`src/rtl/daq_link_pkg.sv`:
```
`default_nettype none
// daq_link_pkg: shared types, K-character constants and word/K replication helper.
// Rev 1.0
package daq_link_pkg;

  typedef enum logic [0:0] {
    SEND = 1'b0,
    CC   = 1'b1
  } state_t;

  typedef enum logic [1:0] {
    SEL_IDLE = 2'd0,
    SEL_DATA = 2'd1,
    SEL_CC   = 2'd2
  } sel_t;

  localparam logic [7:0] K28_5 = 8'hBC;
  localparam logic [7:0] K23_7 = 8'hF7;

  // Widest supported fabric word; callers take the low DW / NK bits.
  typedef struct packed {
    logic [31:0] data;
    logic [3:0]  k;
  } wk_t;

  function automatic wk_t replicate(input logic [15:0] word, input logic [1:0] kflags,
                                    input int reps);
    wk_t r;
    r = '0;
    for (int i = 0; i < 2; i++) begin
      if (i < reps) begin
        r.data[i*16 +: 16] = word;
        r.k[i*2 +: 2]      = kflags;
      end
    end
    return r;
  endfunction

endpackage
`default_nettype wire

```
`src/rtl/daq_link_framer_if.sv`:
```
`default_nettype none
// daq_link_framer_if: event-builder input stream plus GTX-facing outputs and status.
// Rev 1.0
interface daq_link_framer_if #(
  parameter int DW = 16
);
  localparam int NK = DW / 8;

  logic [DW-1:0] TXD;
  logic          TXD_VLD;
  logic          TXD_EOF;
  logic          TXD_RDY;
  logic [DW-1:0] TX_DATA;
  logic [NK-1:0] TX_K;
  logic          OVERFLOW;
  logic          UNDERRUN;

  modport master (
    output TXD, TXD_VLD, TXD_EOF,
    input  TXD_RDY, TX_DATA, TX_K, OVERFLOW, UNDERRUN
  );

  modport slave (
    input  TXD, TXD_VLD, TXD_EOF,
    output TXD_RDY, TX_DATA, TX_K, OVERFLOW, UNDERRUN
  );

endinterface
`default_nettype wire

```
`src/rtl/daq_link_fifo.sv`:
```
`default_nettype none
// daq_link_fifo: synchronous FIFO, registered read data (no first-word fall-through).
// Rev 1.0
module daq_link_fifo #(
  parameter int WIDTH = 17,
  parameter int AW    = 4
) (
  input  logic             clk,
  input  logic             rst,
  input  logic             push,
  input  logic [WIDTH-1:0] wdata,
  input  logic             pop,
  output logic [WIDTH-1:0] rdata,
  output logic             full,
  output logic             empty,
  output logic             full_nxt
);

  localparam int          DEPTH   = 2 ** AW;
  localparam logic [AW:0] DEPTH_C = {1'b1, {AW{1'b0}}};

  logic [WIDTH-1:0] mem [DEPTH];
  logic [AW-1:0]    wr_ptr;
  logic [AW-1:0]    rd_ptr;
  logic [AW:0]      count;
  logic [AW:0]      count_nxt;
  logic             do_push;
  logic             do_pop;

  assign do_push   = push && !full;
  assign do_pop    = pop && !empty;
  assign count_nxt = count + {{AW{1'b0}}, do_push} - {{AW{1'b0}}, do_pop};
  // Lookahead lets the owner register a ready flag that is exact in the same cycle.
  assign full_nxt  = (count_nxt == DEPTH_C);

  always_ff @(posedge clk) begin
    if (do_push) begin
      mem[wr_ptr] <= wdata;
    end
  end

  always_ff @(posedge clk) begin
    if (rst) begin
      wr_ptr <= '0;
      rd_ptr <= '0;
      count  <= '0;
      full   <= 1'b0;
      empty  <= 1'b1;
      rdata  <= '0;
    end else begin
      if (do_push) begin
        wr_ptr <= wr_ptr + 1'b1;
      end
      if (do_pop) begin
        rd_ptr <= rd_ptr + 1'b1;
        rdata  <= mem[rd_ptr];
      end
      count <= count_nxt;
      full  <= full_nxt;
      empty <= (count_nxt == '0);
    end
  end

endmodule
`default_nettype wire

```
`src/rtl/daq_link_framer.sv`:
```
`default_nettype none
// daq_link_framer: 8b10b TX framer (FIFO, idle fill, frame-safe clock correction).
// Rev 1.0; DAQ_LINK_FRAMER_STATS_EN adds FRAME_CNT / CC_CNT.
module daq_link_framer
  import daq_link_pkg::*;
#(
  parameter int          DW        = 16,
  parameter int          FIFO_AW   = 4,
  parameter int          CC_PERIOD = 5000,
  parameter int          CC_LEN    = 2,
  parameter logic [15:0] IDLE_WORD = {8'h50, K28_5},
  parameter logic [1:0]  IDLE_K    = 2'b01,
  parameter logic [15:0] CC_WORD   = {K23_7, K23_7},
  parameter logic [1:0]  CC_K      = 2'b11
) (
  input  logic               CLK,
  input  logic               RST,
`ifdef DAQ_LINK_FRAMER_STATS_EN
  output logic [31:0]        FRAME_CNT,
  output logic [15:0]        CC_CNT,
`endif
  daq_link_framer_if.slave   link
);

  localparam int NK = DW / 8;
  localparam int TW = (CC_PERIOD > 2) ? $clog2(CC_PERIOD) : 1;
  localparam int CW = (CC_LEN > 2) ? $clog2(CC_LEN) : 1;

  localparam wk_t            IDLE_WK   = replicate(IDLE_WORD, IDLE_K, DW / 16);
  localparam wk_t            CC_WK     = replicate(CC_WORD, CC_K, DW / 16);
  localparam logic [DW-1:0]  IDLE_D    = IDLE_WK.data[DW-1:0];
  localparam logic [NK-1:0]  IDLE_KR   = IDLE_WK.k[NK-1:0];
  localparam logic [DW-1:0]  CC_D      = CC_WK.data[DW-1:0];
  localparam logic [NK-1:0]  CC_KR     = CC_WK.k[NK-1:0];
  localparam logic [TW-1:0]  TIMER_MAX = TW'(CC_PERIOD - 1);
  localparam logic [CW-1:0]  CC_LOAD   = CW'((CC_LEN > 1) ? CC_LEN - 2 : 0);

  state_t        state;
  state_t        state_nxt;
  logic [CW-1:0] cc_cnt;
  logic [CW-1:0] cc_cnt_nxt;
  logic [TW-1:0] timer;
  logic          wrap;
  logic          cc_pending;
  logic          in_frame;
  logic          frame_eff;
  logic          go_cc;
  logic          last_cc;
  logic          pop;
  logic          set_underrun;
  sel_t          sel;
  sel_t          sel_nxt;
  logic          rdy;
  logic          overflow;
  logic          underrun;
  logic [DW-1:0] tx_data;
  logic [NK-1:0] tx_k;

  logic [DW:0]   fifo_rdata;
  logic          fifo_full;
  logic          fifo_empty;
  logic          fifo_full_nxt;

  daq_link_fifo #(
    .WIDTH (DW + 1),
    .AW    (FIFO_AW)
  ) u_fifo (
    .clk      (CLK),
    .rst      (RST),
    .push     (link.TXD_VLD && rdy && !fifo_full),
    .wdata    ({link.TXD_EOF, link.TXD}),
    .pop      (pop),
    .rdata    (fifo_rdata),
    .full     (fifo_full),
    .empty    (fifo_empty),
    .full_nxt (fifo_full_nxt)
  );

  // A word popped last cycle sits in the FIFO read register and is already committed
  // to the output, so its EOF bit decides frame membership for this cycle's choice.
  assign frame_eff = (sel == SEL_DATA) ? !fifo_rdata[DW] : in_frame;
  assign wrap      = (timer == TIMER_MAX);

  always_ff @(posedge CLK) begin
    if (RST) begin
      state  <= SEND;
      cc_cnt <= '0;
    end else begin
      state  <= state_nxt;
      cc_cnt <= cc_cnt_nxt;
    end
  end

  // The SEND cycle that starts a correction already emits its first CC word.
  always_comb begin
    state_nxt  = state;
    cc_cnt_nxt = cc_cnt;
    go_cc      = 1'b0;
    last_cc    = 1'b0;
    case (state)
      SEND: begin
        if (cc_pending && !frame_eff) begin
          go_cc      = 1'b1;
          cc_cnt_nxt = CC_LOAD;
          if (CC_LEN > 1) begin
            state_nxt = CC;
          end else begin
            last_cc = 1'b1;
          end
        end
      end
      CC: begin
        if (cc_cnt == '0) begin
          state_nxt = SEND;
          last_cc   = 1'b1;
        end else begin
          cc_cnt_nxt = cc_cnt - 1'b1;
        end
      end
      default: state_nxt = SEND;
    endcase
  end

  always_comb begin
    sel_nxt      = SEL_IDLE;
    pop          = 1'b0;
    set_underrun = 1'b0;
    case (state)
      SEND: begin
        if (go_cc) begin
          sel_nxt = SEL_CC;
        end else if (!fifo_empty) begin
          pop     = 1'b1;
          sel_nxt = SEL_DATA;
        end else begin
          set_underrun = frame_eff;
        end
      end
      CC:      sel_nxt = SEL_CC;
      default: sel_nxt = SEL_IDLE;
    endcase
  end

  always_ff @(posedge CLK) begin
    if (RST) begin
      timer      <= '0;
      cc_pending <= 1'b0;
      in_frame   <= 1'b0;
      sel        <= SEL_IDLE;
      rdy        <= 1'b0;
      overflow   <= 1'b0;
      underrun   <= 1'b0;
      tx_data    <= IDLE_D;
      tx_k       <= IDLE_KR;
    end else begin
      timer      <= wrap ? '0 : timer + 1'b1;
      cc_pending <= wrap | (cc_pending & ~go_cc);
      in_frame   <= frame_eff;
      sel        <= sel_nxt;
      rdy        <= ~fifo_full_nxt;
      if (link.TXD_VLD && !rdy) begin
        overflow <= 1'b1;
      end
      if (set_underrun) begin
        underrun <= 1'b1;
      end
      case (sel)
        SEL_DATA: begin
          tx_data <= fifo_rdata[DW-1:0];
          tx_k    <= '0;
        end
        SEL_CC: begin
          tx_data <= CC_D;
          tx_k    <= CC_KR;
        end
        default: begin
          tx_data <= IDLE_D;
          tx_k    <= IDLE_KR;
        end
      endcase
    end
  end

  assign link.TXD_RDY  = rdy;
  assign link.TX_DATA  = tx_data;
  assign link.TX_K     = tx_k;
  assign link.OVERFLOW = overflow;
  assign link.UNDERRUN = underrun;

`ifdef DAQ_LINK_FRAMER_STATS_EN
  logic [31:0] frame_cnt;
  logic [15:0] cc_done;

  always_ff @(posedge CLK) begin
    if (RST) begin
      frame_cnt <= '0;
      cc_done   <= '0;
    end else begin
      if (sel == SEL_DATA && fifo_rdata[DW]) begin
        frame_cnt <= frame_cnt + 32'd1;
      end
      if (last_cc && cc_done != 16'hFFFF) begin
        cc_done <= cc_done + 16'd1;
      end
    end
  end

  assign FRAME_CNT = frame_cnt;
  assign CC_CNT    = cc_done;
`endif

endmodule
`default_nettype wire

```
`src/flat_wrapper.sv`:
```
// flat-port wrapper written by rule: the top's interface ports become plain ports
module daq_link_framer_flat import daq_link_pkg::*;
#(
  parameter int          DW        = 16,
  parameter int          FIFO_AW   = 4,
  parameter int          CC_PERIOD = 5000,
  parameter int          CC_LEN    = 2,
  parameter logic [15:0] IDLE_WORD = {8'h50, K28_5},
  parameter logic [1:0]  IDLE_K    = 2'b01,
  parameter logic [15:0] CC_WORD   = {K23_7, K23_7},
  parameter logic [1:0]  CC_K      = 2'b11
)
  (CLK, RST, link_TXD, link_TXD_VLD, link_TXD_EOF, link_TXD_RDY, link_TX_DATA, link_TX_K, link_OVERFLOW, link_UNDERRUN);
  daq_link_framer_if #(.DW(DW)) link_i ();
  input  logic CLK;
  input  logic RST;
  input wire logic [$bits(link_i.TXD)-1:0] link_TXD;
  input wire logic [$bits(link_i.TXD_VLD)-1:0] link_TXD_VLD;
  input wire logic [$bits(link_i.TXD_EOF)-1:0] link_TXD_EOF;
  output wire logic [$bits(link_i.TXD_RDY)-1:0] link_TXD_RDY;
  output wire logic [$bits(link_i.TX_DATA)-1:0] link_TX_DATA;
  output wire logic [$bits(link_i.TX_K)-1:0] link_TX_K;
  output wire logic [$bits(link_i.OVERFLOW)-1:0] link_OVERFLOW;
  output wire logic [$bits(link_i.UNDERRUN)-1:0] link_UNDERRUN;
  assign link_i.TXD = link_TXD;
  assign link_i.TXD_VLD = link_TXD_VLD;
  assign link_i.TXD_EOF = link_TXD_EOF;
  assign link_TXD_RDY = link_i.TXD_RDY;
  assign link_TX_DATA = link_i.TX_DATA;
  assign link_TX_K = link_i.TX_K;
  assign link_OVERFLOW = link_i.OVERFLOW;
  assign link_UNDERRUN = link_i.UNDERRUN;
  daq_link_framer #(.DW(DW), .FIFO_AW(FIFO_AW), .CC_PERIOD(CC_PERIOD), .CC_LEN(CC_LEN), .IDLE_WORD(IDLE_WORD), .IDLE_K(IDLE_K), .CC_WORD(CC_WORD), .CC_K(CC_K)) u_core (.CLK(CLK), .RST(RST), .link(link_i));
endmodule
```
`config.mk`:
```
export PLATFORM = asap7
export DESIGN_NAME = daq_link_framer_flat
export DESIGN_NICKNAME = d
export VERILOG_FILES = /design/src/rtl/daq_link_pkg.sv /design/src/rtl/daq_link_framer_if.sv /design/src/rtl/daq_link_fifo.sv /design/src/rtl/daq_link_framer.sv /design/src/flat_wrapper.sv
export SDC_FILE = /design/constraint.sdc
export NUM_CORES = 1
export LEC_CHECK = 0
export BUFFER_PORTS_ARGS = -buffer_cell BUFx2_ASAP7_75t_R
export CORE_ASPECT_RATIO = 0.7
export CORE_MARGIN = 0.5
export CORE_UTILIZATION = 40
export CORNER = TC
export DETAILED_ROUTE_END_ITERATION = 8
export GPL_TIMING_DRIVEN = 1
export PLACE_DENSITY_LB_ADDON = 0.15
export SYNTH_ARGS = -nofsm -noshare
export SYNTH_HDL_FRONTEND = slang
export SYNTH_SLANG_ARGS = --single-unit
```
`constraint.sdc`:
```
# times in ps, capacitances in fF
create_clock -name CLK -period 430 [get_ports CLK]
set_input_delay 64.5 -clock CLK [delete_from_list [all_inputs] [get_ports CLK]]
set_output_delay 64.5 -clock CLK [all_outputs]
set_load 1 [all_outputs]
```
* Yosys cells after proc, flatten, opt, wreduce, memory -nomap -nowiden *
Memories as Yosys holds them, arrays and structs flattened. A register that Yosys moved wholly into a read port is not among the register bits.
Cells that the tools add are included.

word-level totals
  flip-flop bits (word level) = 55
  bits in writable memories = 272
  bits of input ports = 20
  output and inout bits = 21
  word-level logic and storage cells = 67
  memories kept = 1

operators by class
  $add $sub $neg = 6
  equal/unequal tests = 5
  muxes and demuxes = 21
  bitwise logic cells = 5
  reductions and logical operators = 13

memories
  memory             words  width  rd ports  clocked after Yosys merged registers in  write ports  line                 text
  u_core.u_fifo.mem  16     17     1         1                                        1            daq_link_fifo.sv:22  logic [WIDTH-1:0] mem [DEPTH];

operators by type and width
  cell                   count
  $pmux 16 s2            1
  $mux 1                 15
  $add 13x1->13 const B  1
  $eq 13x13->1 const B   1
  $add 4x1->4 const B    2
  $pmux 2 s2             2
  $logic_and 1x1->1      6
  $add 5x1->5            1
  $eq 5x5->1 const B     1
  $logic_not 1->1        5
  $logic_not 5->1        1
  $sub 5x1->5            1
  $pmux 1 s2             2
  $not 1->1              3
  $eq 2x1->1 const B     1
  $eq 2x2->1 const B     1
  $mux 2                 1
  $ne 2x1->1 const B     1
  $reduce_or 2->1        1
  $and 1x1->1            1
  $or 1x1->1             1
  $sub 1x1->1 const B    1

* Depth between registers and ports, before layout *
Gate-level depths: netlist of run 1.

  depth in word-level cells = 12
  mapped depth = 13
  mapped depth without buffers = 12

* Cells and area by module *
From an unflattened synthesis of run 1, not the netlist that was laid out.

second synthesis, totals
  cells, all modules = 1,684
  area total of the unflattened synthesis = 224.022 µm²

by module, submodules not included
  module           times used  cells each  area each (µm²)  sequential area each (µm²)
  daq_link_fifo    1           1,526       203.143          88.646
  daq_link_framer  1           158         20.879           11.372

* Worst setup path before layout of run 1 *
No wires, ideal clock.

  path kind = reg2reg
  from = register u_core.sel[1]
  to = register u_core.rdy, in the netlist u_core.link.TXD_RDY
  library setup time = 20.0 ps
  arrival = 428.5 ps
  required time = 410.0 ps
  path slack = -18.5 ps
  stages on the path, launching flop included = 13
  path buffers = 2
  period minus slack after synthesis = 448.5 ps
  cell sequence = DFFHQNx1 > INVx1 > OA211x2 > OR4x1 > BUFx2 > BUFx3 > NOR2x1 > FAx1 > OR4x1 > AND2x2 > XNOR2x2 > OR3x1 > OA31x2

between the ends
  word-level cells in the longest chain between the ends = 12

ends and longest elaborated chain
  element                   line                    text
  start: declaration        daq_link_framer.sv:51   sel_t sel;
  start signal: assignment  daq_link_framer.sv:159  sel <= sel_nxt;
  $eq 2x1->1                daq_link_framer.sv:81   assign frame_eff = (sel == SEL_DATA) ? !fifo_rdata[DW] : in_frame;
  $mux 1                    daq_link_framer.sv:81
  $logic_not 1->1           daq_link_framer.sv:102  if (cc_pending && !frame_eff) begin
  $logic_and 1x1->1         daq_link_framer.sv:102
  $mux 1                    daq_link_framer.sv:102
  $mux 1                    daq_link_framer.sv:100  case (state)
  $mux 1                    daq_link_framer.sv:130  if (go_cc) begin
  $mux 1                    daq_link_framer.sv:128  case (state)
  $logic_and 1x1->1         daq_link_fifo.sv:31     assign do_pop = pop && !empty;
  $sub 5x1->5               daq_link_fifo.sv:32     assign count_nxt = count + {{AW{1'b0}}, do_push} - {{AW{1'b0}}, do_pop};
  $eq 5x5->1                daq_link_fifo.sv:34     assign full_nxt = (count_nxt == DEPTH_C);
  $not 1->1                 daq_link_framer.sv:160  rdy <= ~fifo_full_nxt;
  end signal: assignment    daq_link_framer.sv:160
  end: declaration          daq_link_framer.sv:53   logic rdy;

No other way between the ends.
A chain may end at the register's enable or synchronous reset.

* Final worst setup path of run 1 *
  from = register u_core.cc_pending
  to = register u_core.rdy, in the netlist u_core.link.TXD_RDY

between the ends
  word-level cells in the longest chain between the ends = 9

ends and longest elaborated chain
  element                   line                    text
  start: declaration        daq_link_framer.sv:44   logic cc_pending;
  start signal: assignment  daq_link_framer.sv:157  cc_pending <= wrap | (cc_pending & ~go_cc);
  $logic_and 1x1->1         daq_link_framer.sv:102
  $mux 1                    daq_link_framer.sv:102
  $mux 1                    daq_link_framer.sv:100
  $mux 1                    daq_link_framer.sv:130
  $mux 1                    daq_link_framer.sv:128
  $logic_and 1x1->1         daq_link_fifo.sv:31
  $sub 5x1->5               daq_link_fifo.sv:32
  $eq 5x5->1                daq_link_fifo.sv:34
  $not 1->1                 daq_link_framer.sv:160

No other way between the ends.

==> results of run 1 <==
cell families (layout without fill, tap and decap cells):
kind of cell,Yosys count,after routing,synth area share (%)
AO/OA/AOI/OAI,432,432,19.6
XOR/XNOR,14,14,1.00
adder cells (fa/ha/maj),1,1,0.0907
buffers and inverters,329,296,8.43
flip-flops,343,343,44.5
AND/OR/NAND/NOR,674,674,26.4
tightest hold or removal path: cells and delay by family:
family                 cells  cell delay (ps)
AOI/OAI and AO/OA          1               13
buffers and inverters      2               43
cell type report:
type / count / area [um^2]
Timing Repair Buffer: 83 / 7.36
Tap cell: 183 / 5.34
Clock buffer: 30 / 7.20
Sequential cell: 343 / 100
Inverter: 181 / 7.98
Fill cell: 2759 / 324
Clock inverter: 2 / 0.175
Multi-Input combinational cell: 1121 / 106
state kept, by name, summed over array words and instances (netlist names), 2 cells and up:
name	cells
u_core.u_fifo.wr_ptr	4
u_core.u_fifo.rdata	17
u_core.u_fifo.rd_ptr	4
u_core.link.TX_DATA	16
u_core.sel	2
u_core.timer	13
u_core.link.TX_K	2
u_core.u_fifo.count	5
u_core.u_fifo.mem	272
what timing repair did:
| item | CTS | global route |
|---|---|---|
| setup buffers | 0 | 2 |
| hold buffers | 1 | 0 |
| setup endpoints to repair | 0 | 2 |
| endpoints found under the hold margin | 1 | 0 |
| gates resized for setup | 0 | 1 |
routing by layer:
metal | vias up | global-route usage (%) | routed length, um | part of all wire, %
M3 | 514 | 17.6 | 2110 | 44
M7 | - | 0 | 0 | 0
M6 | 0 | 0 | 0 | 0
M5 | 0 | 1.14 | 82 | 1.7
M4 | 54 | 1.79 | 309 | 6.4
M1 | 5758 | - | - | -
M2 | 8184 | 25.7 | 2350 | 48
path summary, 6_finish.rpt:
path | to | slack (ps) | cells after the start
min reg2reg | u_core.link.UNDERRUN$_SDFFE_PP0P_ | 53 | 1
max reg2reg | u_core.link.TXD_RDY$_SDFF_PP0_ | 5 | 12
max | u_core.link.TXD_RDY$_SDFF_PP0_ | 5 | 12
min | u_core.link.UNDERRUN$_SDFFE_PP0P_ | 18 | 3
power by group:
group          internal [mW]  switching, mW
clock network          0.348          0.326
logic                  0.404          0.340
registers               1.16          0.103
stage by stage:
stage / TNS [ps] / hold slack [ps] / instance area (um^2)
final: 0 / 18.1 / 234
after detailed placement: 0 / 53.7 / 227
after global routing: -11.0 / 12.7 / 234
after floorplan: -0.230 / 51.7 / 225
after global placement: 0 / 53.5 / 227
after CTS: 0 / 14.9 / 234
synth_stat cells:
master | count | area, um^2
AND2x2 | 14 | 1.22
AND3x1 | 73 | 6.39
AND4x1 | 4 | 0.408
AND5x1 | 5 | 0.583
AO21x1 | 160 | 14.0
AO31x2 | 1 | 0.233
AOI21x1 | 10 | 1.17
BUFx2 | 131 | 9.55
BUFx3 | 17 | 1.49
DFFHQNx1 | 343 | 100
FAx1 | 1 | 0.204
INVx1 | 180 | 7.87
INVx2 | 1 | 0.0583
NAND2x1 | 296 | 25.9
NOR2x1 | 164 | 14.3
OA211x2 | 137 | 16.0
OA21x2 | 121 | 12.3
OA31x2 | 1 | 0.219
OAI21x1 | 2 | 0.233
OR2x2 | 8 | 0.700
OR3x1 | 100 | 8.75
OR4x1 | 7 | 0.714
OR5x1 | 3 | 0.350
XNOR2x1 | 1 | 0.175
XNOR2x2 | 10 | 1.60
XOR2x2 | 3 | 0.481
==> flow_summary.json, run 1 <==
{
  "num_vias": 14500,
  "slew_violations": 0,
  "drtAntennaViolNets": 0,
  "yosys_warnings": 1,
  "synth_nets": 1814,
  "nets": 1770,
  "grt_pass1_wl_um": 7220,
  "syn_inst": 1793,
  "rsz0062_at_grt": "yes",
  "hpwl_um": 2820,
  "finalSetupViolations": 0,
  "status": "finished, final reports clean",
  "worstSkewPairLatency_ps": 90,
  "cts_buffers": 19,
  "ir_worst_vdd_mv": 3.72,
  "avgViaCountPerCell": 7.47,
  "syn_area_um2": 225,
  "postRouteWirelength_um": 4860,
  "clockRootBuffer": "BUFx8",
  "path_class": "reg2reg",
  "critPathBufInv": 2,
  "dp_slack_ps": 8.52,
  "grtUsageTotal_pct": 9.47,
  "rows": 73,
  "cts_tree": "done",
  "worstMarginPinSlew_ps": 207,
  "worst_slack_ps": 5.27,
  "hold_violations": 0,
  "power_leakage_nw": 220,
  "crit_arrival_ps": 506,
  "power_mw": 2.68,
  "yosysSeqAreaShare_pct": 44.5,
  "slowest_stage": "DFFHQNx1",
  "globalRoute.totalOverflow": 0,
  "min_from": "RST",
  "clock_skew_ps": 9.87,
  "power.density_nw_per_um2": 11400,
  "cts_buffer_depth": 3,
  "hold_path_class": "in2reg",
  "synth_cell_types": 26,
  "initial_core_util_pct": 40.3,
  "die_area_um2": 612,
  "crit_start": "u_core.cc_pending$_SDFF_PP0_",
  "drt-pass1-iter-count": 4,
  "start_kind": "flip-flop",
  "clk_pin_slew_worst_paths_ps": 19,
  "gp_congestion": 0.540,
  "drive_above_1_share_pct": 23.7,
  "max_freq_mhz": 2350,
  "drc_errors": 0,
  "ys_seq_elements": 343,
  "relSlewSlack_pct": 35.2,
  "r2r-start": "u_core.cc_pending$_SDFF_PP0_",
  "utilization_pct": 42.0,
  "wl_per_cell_um": 2.50,
  "instances_no_fill": 1943,
  "critPathTopFamily": "simple AND/OR/NAND/NOR gates",
  "area_delta_synth_final_pct": 4.08,
  "grt_max_degree": 105,
  "drt_iter0_drc": 319,
  "final_cell_mix": "DFFHQNx1 (341), NAND2x1 (296), INVx1 (177)",
  "fin_crit_ps": 425,
  "cts.htree.levels": 1,
  "end_kind": "flip-flop",
  "layout_commonest_cell": "DFFHQNx1",
  "dieHeight_um": 20.8,
  "cts.sinks": 343,
  "worstPathRequired_ps": 511,
  "core_um2": 558,
  "crit_path_cell_trace": "INVx2, OA211x2, OR4x1, XNOR2x2, OR2x2, FAx1, INVx1, OR4x1, AND2x2, XNOR2x2, OR3x1, OA31x2",
  "first_global_vias": 12700,
  "io_pins": 41,
  "path_max_fanout": 3,
  "cap_violations": 0,
  "synth_area_per_cell_um2": 0.125,
  "die_w_um": 29.3,
  "placed_cells": 1908,
  "finalCritPeriodShare_pct": 98.8,
  "antennaDiodeCount": 0,
  "cpPeakStageDelay_ps": 63,
  "port_buffers": 40
}
Note: power is estimated with default switching activity, not from simulation.
==> run 2, diff against run 1 <==
--- a/config.mk
+++ b/config.mk
@@ -12,7 +12,6 @@
 export CORNER = TC
 export DETAILED_ROUTE_END_ITERATION = 8
 export GPL_TIMING_DRIVEN = 1
-export PLACE_DENSITY_LB_ADDON = 0.15
 export SYNTH_ARGS = -nofsm -noshare
 export SYNTH_HDL_FRONTEND = slang
 export SYNTH_SLANG_ARGS = --single-unit
==> run 2 against run 1 <==
Against the previous run:
- core utilization grew 0.14 points
- global-route usage shrank 0.42 points
- clock-buffer cell count shrank 2
- critical path depth is the same
- clock power grew 3%
==> flow_summary.json, run 2 (synthesis gave the netlist of run 1 again) <==
{
  "port_buffers": 40,
  "slew_violations": 0,
  "area_delta_synth_final_pct": 4.43,
  "slowest_stage": "DFFHQNx1",
  "rsz0062_at_grt": "yes",
  "cts.sinks": 343,
  "crit_arrival_ps": 511,
  "final_cell_mix": "DFFHQNx1 (341), NAND2x1 (296), INVx1 (178)",
  "use_m2_pct": 25.9,
  "gp_congestion": 0.531,
  "grtUsageTotal_pct": 9.05,
  "relSlewSlack_pct": 38.6,
  "rows": 73,
  "clk_pin_slew_worst_paths_ps": 19,
  "wl_per_cell_um": 2.38,
  "cts_tree": "done",
  "drt-pass1-iter-count": 4,
  "gr-usage-m4_pct": 1.31,
  "timing.hold.ws_ps": 16.3,
  "ir_worst_vdd_mv": 4.16,
  "hold_violations": 0,
  "tns_ps": 0,
  "cts.htree.levels": 1,
  "crit_top_cell": "OR4x1",
  "power_mw": 2.71,
  "fin_crit_ps": 429,
  "io_pins": 41,
  "utilization_pct": 42.1,
  "grt_busiest_layer": "M2",
  "critPathTopFamily": "simple AND/OR/NAND/NOR gates",
  "instances_no_fill": 1947,
  "layout_commonest_cell": "DFFHQNx1",
  "dp_slack_ps": 6.42,
  "worst_slack_ps": 1.09,
  "drc_errors": 0,
  "antennaDiodeCount": 0,
  "first_global_vias": 12500,
  "path_class": "reg2reg",
  "worstMarginPinSlew_ps": 196,
  "end_kind": "flip-flop",
  "final_cell_area_um2": 235,
  "finalCritPeriodShare_pct": 99.7,
  "power_leakage_nw": 220,
  "finalSetupViolations": 0,
  "core_um2": 558,
  "dieHeight_um": 20.8,
  "drt_iter0_drc": 286,
  "clockRootBuffer": "BUFx8",
  "worstPathRequired_ps": 512,
  "grt_pass1_wl_um": 6990,
  "cpPeakStageDelay_ps": 55,
  "crit_path_cell_trace": "INVx1, OA211x2, OR4x1, BUFx10, NOR2x2, FAx1, BUFx3, OR4x1, AND2x2, XNOR2x2, OR3x1, OA31x2",
  "initial_core_util_pct": 40.3,
  "avgViaCountPerCell": 7.50,
  "cts_buffers": 19,
  "grt_max_degree": 72,
  "path_max_fanout": 41,
  "placed_cells": 1911,
  "worstSkewPairLatency_ps": 90,
  "globalRoute.totalOverflow": 0,
  "cts_buffer_depth": 3,
  "hold_path_class": "in2reg",
  "die_w_um": 29.3,
  "dpl_cell_area_um2": 227,
  "max_freq_mhz": 2330,
  "die_area_um2": 612,
  "drive_above_1_share_pct": 23.8,
  "critPathBufInv": 3,
  "nets": 1773,
  "cap_violations": 0,
  "start_kind": "flip-flop",
  "drtAntennaViolNets": 0,
  "regMostFlops": "u_core.u_fifo.mem",
  "power.density_nw_per_um2": 11500,
  "num_vias": 14600,
  "hpwl_um": 2770,
  "largest_reg_flops": 272,
  "postRouteWirelength_um": 4640,
  "grt_use_m3_pct": 16.1,
  "status": "finished, final reports clean",
  "clock_skew_ps": 9.73
}
[run 2: cell count changes in the layout (fill, tap and decap cells not counted), moves of 2 or more]
cell	change
BUFx3	+4
BUFx10	-3
INVx3	+3
BUFx24	+2
BUFx6f	-2
[run 2: metal layers]
metal	share of wire, %	vias to the layer above	wire (um)
M2	49	8162	2260
M5	1.4	0	63
M4	7.2	55	333
M3	43	628	1980
M7	0	-	0
M6	0	0	0
M1	-	5765	-
[run 2: path summary, 6_finish.rpt]
kind / start / endpoint / slack [ps] / cells past startpoint
worst max-delay path: u_core.cc_pending$_SDFF_PP0_ / u_core.link.TXD_RDY$_SDFF_PP0_ / 1 / 12
worst min-delay path: link_TXD_VLD / u_core.link.OVERFLOW$_SDFFE_PP0P_ / 16 / 3
worst max register to register: u_core.cc_pending$_SDFF_PP0_ / u_core.link.TXD_RDY$_SDFF_PP0_ / 1 / 12
worst min register to register: u_core.u_fifo.rdata[5]$_SDFFE_PP0P_ / u_core.link.TX_DATA[5]$_SDFF_PP1_ / 52 / 1
[run 2: layout make-up]
cell class,count,area (um^2)
clock buffer,28,7.26
clock inverter,5,0.642
fill,2748,323
inverter,181,7.96
multi-input combinational,1121,106
sequential,343,100
tap,183,5.34
timing repair buffer,86,7.63
[run 2: power by group]
| part | switching, mW | total, mW | internal [mW] |
|---|---|---|---|
| clock network | 0.332 | 0.692 | 0.360 |
| registers | 0.112 | 1.27 | 1.16 |
| logic | 0.336 | 0.748 | 0.412 |
[run 2: worst min-delay path, delay by kind of cell]
family	cells	cell delay (ps)
AO/OA/AOI/OAI	1	19
AND/OR/NAND/NOR	1	18
buffers and inverters	1	18
[run 2: repair_timing]
| item | 4_1_cts | 5_1_grt |
|---|---|---|
| endpoints found under the setup margin | 0 | 3 |
| gates resized for setup | 0 | 2 |
| hold buffers | 0 | 1 |
| setup buffers | 0 | 2 |
| hold endpoints to repair | 0 | 1 |
==> run 3, diff against run 2 <==
--- a/config.mk
+++ b/config.mk
@@ -6,12 +6,15 @@
 export NUM_CORES = 1
 export LEC_CHECK = 0
 export BUFFER_PORTS_ARGS = -buffer_cell BUFx2_ASAP7_75t_R
+export CELL_PAD_IN_SITES_DETAIL_PLACEMENT = 0
+export CELL_PAD_IN_SITES_GLOBAL_PLACEMENT = 2
 export CORE_ASPECT_RATIO = 0.7
 export CORE_MARGIN = 0.5
-export CORE_UTILIZATION = 40
+export CORE_UTILIZATION = 38
 export CORNER = TC
 export DETAILED_ROUTE_END_ITERATION = 8
 export GPL_TIMING_DRIVEN = 1
+export PLACE_DENSITY_LB_ADDON = 0.1
 export SYNTH_ARGS = -nofsm -noshare
 export SYNTH_HDL_FRONTEND = slang
 export SYNTH_SLANG_ARGS = --single-unit
==> run 3 against run 2 <==
Against the previous run:
- global-route usage rose by 0.59 points
- clock skew is 0.81 ps lower
- maximum frequency rose by 2.2%
- die area grew 5.0%
- register-to-register slack better by 9 ps
- clock power is 2% lower
- worst hold slack got worse by 0.66 ps
- non-clock buffer count shrank 2
- final area about the same
- sequential power about the same
- highest routed layer unchanged
- critical path type unchanged
- critical path depth did not move
==> flow_summary.json, run 3 (synthesis gave the netlist of run 1 again) <==
{
  "tns_ps": 0,
  "final_cell_area_um2": 235,
  "initial_core_util_pct": 38.3,
  "p_int_mw": 1.92,
  "worst_slack_ps": 10.3,
  "hold_path_class": "in2reg",
  "finalSetupViolations": 0,
  "clk_pin_slew_worst_paths_ps": 17,
  "drt_iter0_drc": 328,
  "fin_crit_ps": 420,
  "hpwl_um": 2980,
  "path_class": "reg2reg",
  "drtAntennaViolNets": 0,
  "switching_power_mw": 0.780,
  "hold_violations": 0,
  "cts_buffer_depth": 3,
  "power_leakage_nw": 220,
  "worstMarginPinSlew_ps": 201,
  "dpl_cell_area_um2": 227,
  "start_kind": "flip-flop",
  "grt_pass1_wl_um": 7550,
  "avgViaCountPerCell": 7.47,
  "gp_congestion": 0.535,
  "drt-pass1-iter-count": 3,
  "clockRootBuffer": "BUFx8",
  "dieHeight_um": 21.4,
  "worstPathRequired_ps": 513,
  "reg2reg_to": "u_core.link.TXD_RDY$_SDFF_PP0_",
  "path_max_fanout": 3,
  "switching_share_pct": 28.9,
  "die_w_um": 30.1,
  "regMostFlops": "u_core.u_fifo.mem",
  "area_delta_synth_final_pct": 4.44,
  "globalRoute.totalOverflow": 0,
  "grtUsageTotal_pct": 9.64,
  "hold-path-cell-count": 3,
  "dp_slack_ps": 6.39,
  "clock_skew_ps": 8.92,
  "final_cell_mix": "DFFHQNx1 (341), NAND2x1 (296), INVx1 (177)",
  "end_kind": "flip-flop",
  "status": "finished, final reports clean",
  "worstSkewPairLatency_ps": 93,
  "reg2regPathDepth": 12,
  "postRouteWirelength_um": 5210,
  "min_from": "link_TXD_VLD",
  "finalCritPeriodShare_pct": 97.6,
  "cap_violations": 0,
  "combPwrFrac_pct": 27.7,
  "max_freq_mhz": 2380,
  "layout_commonest_cell": "DFFHQNx1",
  "num_vias": 14600,
  "clockPowerShare_pct": 25.2,
  "wl_per_cell_um": 2.67,
  "antennaDiodeCount": 0,
  "r2r-start": "u_core.cc_pending$_SDFF_PP0_",
  "port_buffers": 40,
  "relSlewSlack_pct": 37.2,
  "cts_tree": "done",
  "rrSetupSlack_ps": 10,
  "seqPwrFrac_pct": 47.1,
  "power.density_nw_per_um2": 11500,
  "first_global_vias": 12400,
  "io_pins": 41,
  "die_area_um2": 642,
  "core_um2": 587,
  "rows": 75,
  "min_to": "u_core.link.OVERFLOW$_SDFFE_PP0P_",
  "drc_errors": 0,
  "largest_reg_flops": 272,
  "drive_above_1_share_pct": 23.8,
  "slew_violations": 0,
  "cts.htree.levels": 1,
  "nets": 1772,
  "crit_arrival_ps": 503,
  "utilization_pct": 40.0,
  "ir_worst_vdd_mv": 3.18,
  "cts.sinks": 343,
  "grt_max_degree": 51,
  "rsz0062_at_grt": "yes",
  "cts_buffers": 20
}
-- run 3: cell count changes in the layout (fill, tap and decap cells not counted) --
cell / delta
BUFx2: +1
BUFx16f: +2
BUFx24: -2
CKINVDCx6p67: +1
BUFx10: -1
BUFx3: -7
BUFx6f: +6
CKINVDCx10: -1
BUFx4f: +1
INVx1: -1
INVx3: -2
INVx2: +1
-- run 3: per-stage QoR --
step / power, mW / std cells / hold WS (ps)
floorplan: 1.96 / 1793 / 51.7
global placement: 2.05 / 1914 / 53.2
detailed placement: 2.05 / 1914 / 53.1
CTS: 2.72 / 1947 / 0.248
global route: 2.78 / 1950 / 10.7
finish: 2.70 / 1950 / 15.7
-- run 3: layout make-up --
cell class	instances	area [um^2]
fillers	2871	352
multi-input cells	1121	106
flip-flops and latches	343	100
inverters	181	7.98
repair buffers	84	7.68
clock buffers	30	7.22
well taps	188	5.48
clock inverters	3	0.496
-- run 3: power by group through the flow --
stage / Combinational, mW / Clock, mW / Sequential [mW]
2_1_floorplan: 0.678 / 0 / 1.28
4_1_cts: 0.749 / 0.695 / 1.27
3_5_place_dp: 0.746 / 0 / 1.30
6_report: 0.748 / 0.681 / 1.27
5_1_grt: 0.787 / 0.720 / 1.28
3_3_place_gp: 0.745 / 0 / 1.30
-- run 3: how the worst max path moves through the flow --
stage,depth (start not counted),from,endpoint
after floorplan,12,u_core.sel[1]$_SDFF_PP0_,u_core.link.TXD_RDY$_SDFF_PP0_
after global placement,12,u_core.cc_pending$_SDFF_PP0_,u_core.link.TXD_RDY$_SDFF_PP0_
after detailed placement,12,u_core.cc_pending$_SDFF_PP0_,u_core.link.TXD_RDY$_SDFF_PP0_
after CTS,12,u_core.cc_pending$_SDFF_PP0_,u_core.link.TXD_RDY$_SDFF_PP0_
after global routing,12,u_core.cc_pending$_SDFF_PP0_,u_core.link.TXD_RDY$_SDFF_PP0_
final,12,u_core.cc_pending$_SDFF_PP0_,u_core.link.TXD_RDY$_SDFF_PP0_
-- run 3: routing by layer --
layer | routed length, um | track usage [%] | part of all wire, %
M7 | 0 | 0 | 0
M5 | 76 | 1.05 | 1.5
M4 | 281 | 1.74 | 5.4
M3 | 2240 | 17.5 | 43
M2 | 2610 | 26.9 | 50
M6 | 0 | 0 | 0
-- run 3: repair_timing --
| action | CTS | global route |
|---|---|---|
| setup buffers | 0 | 2 |
| setup endpoints to repair | 0 | 3 |
| endpoints found under the hold margin | 0 | 1 |
| resized for setup | 0 | 1 |
| hold buffers | 0 | 1 |
-- run 3: worst max-delay path: stages (launching register included) --
cell and delay (ps):
DFFHQNx1 61, INVx2 13, OA211x2 38, OR4x1 44
XNOR2x2 37, OR2x2 24, FAx1 22, BUFx3 27
OR4x1 37, AND2x2 22, XNOR2x2 30, OR3x1 33
OA31x2 25
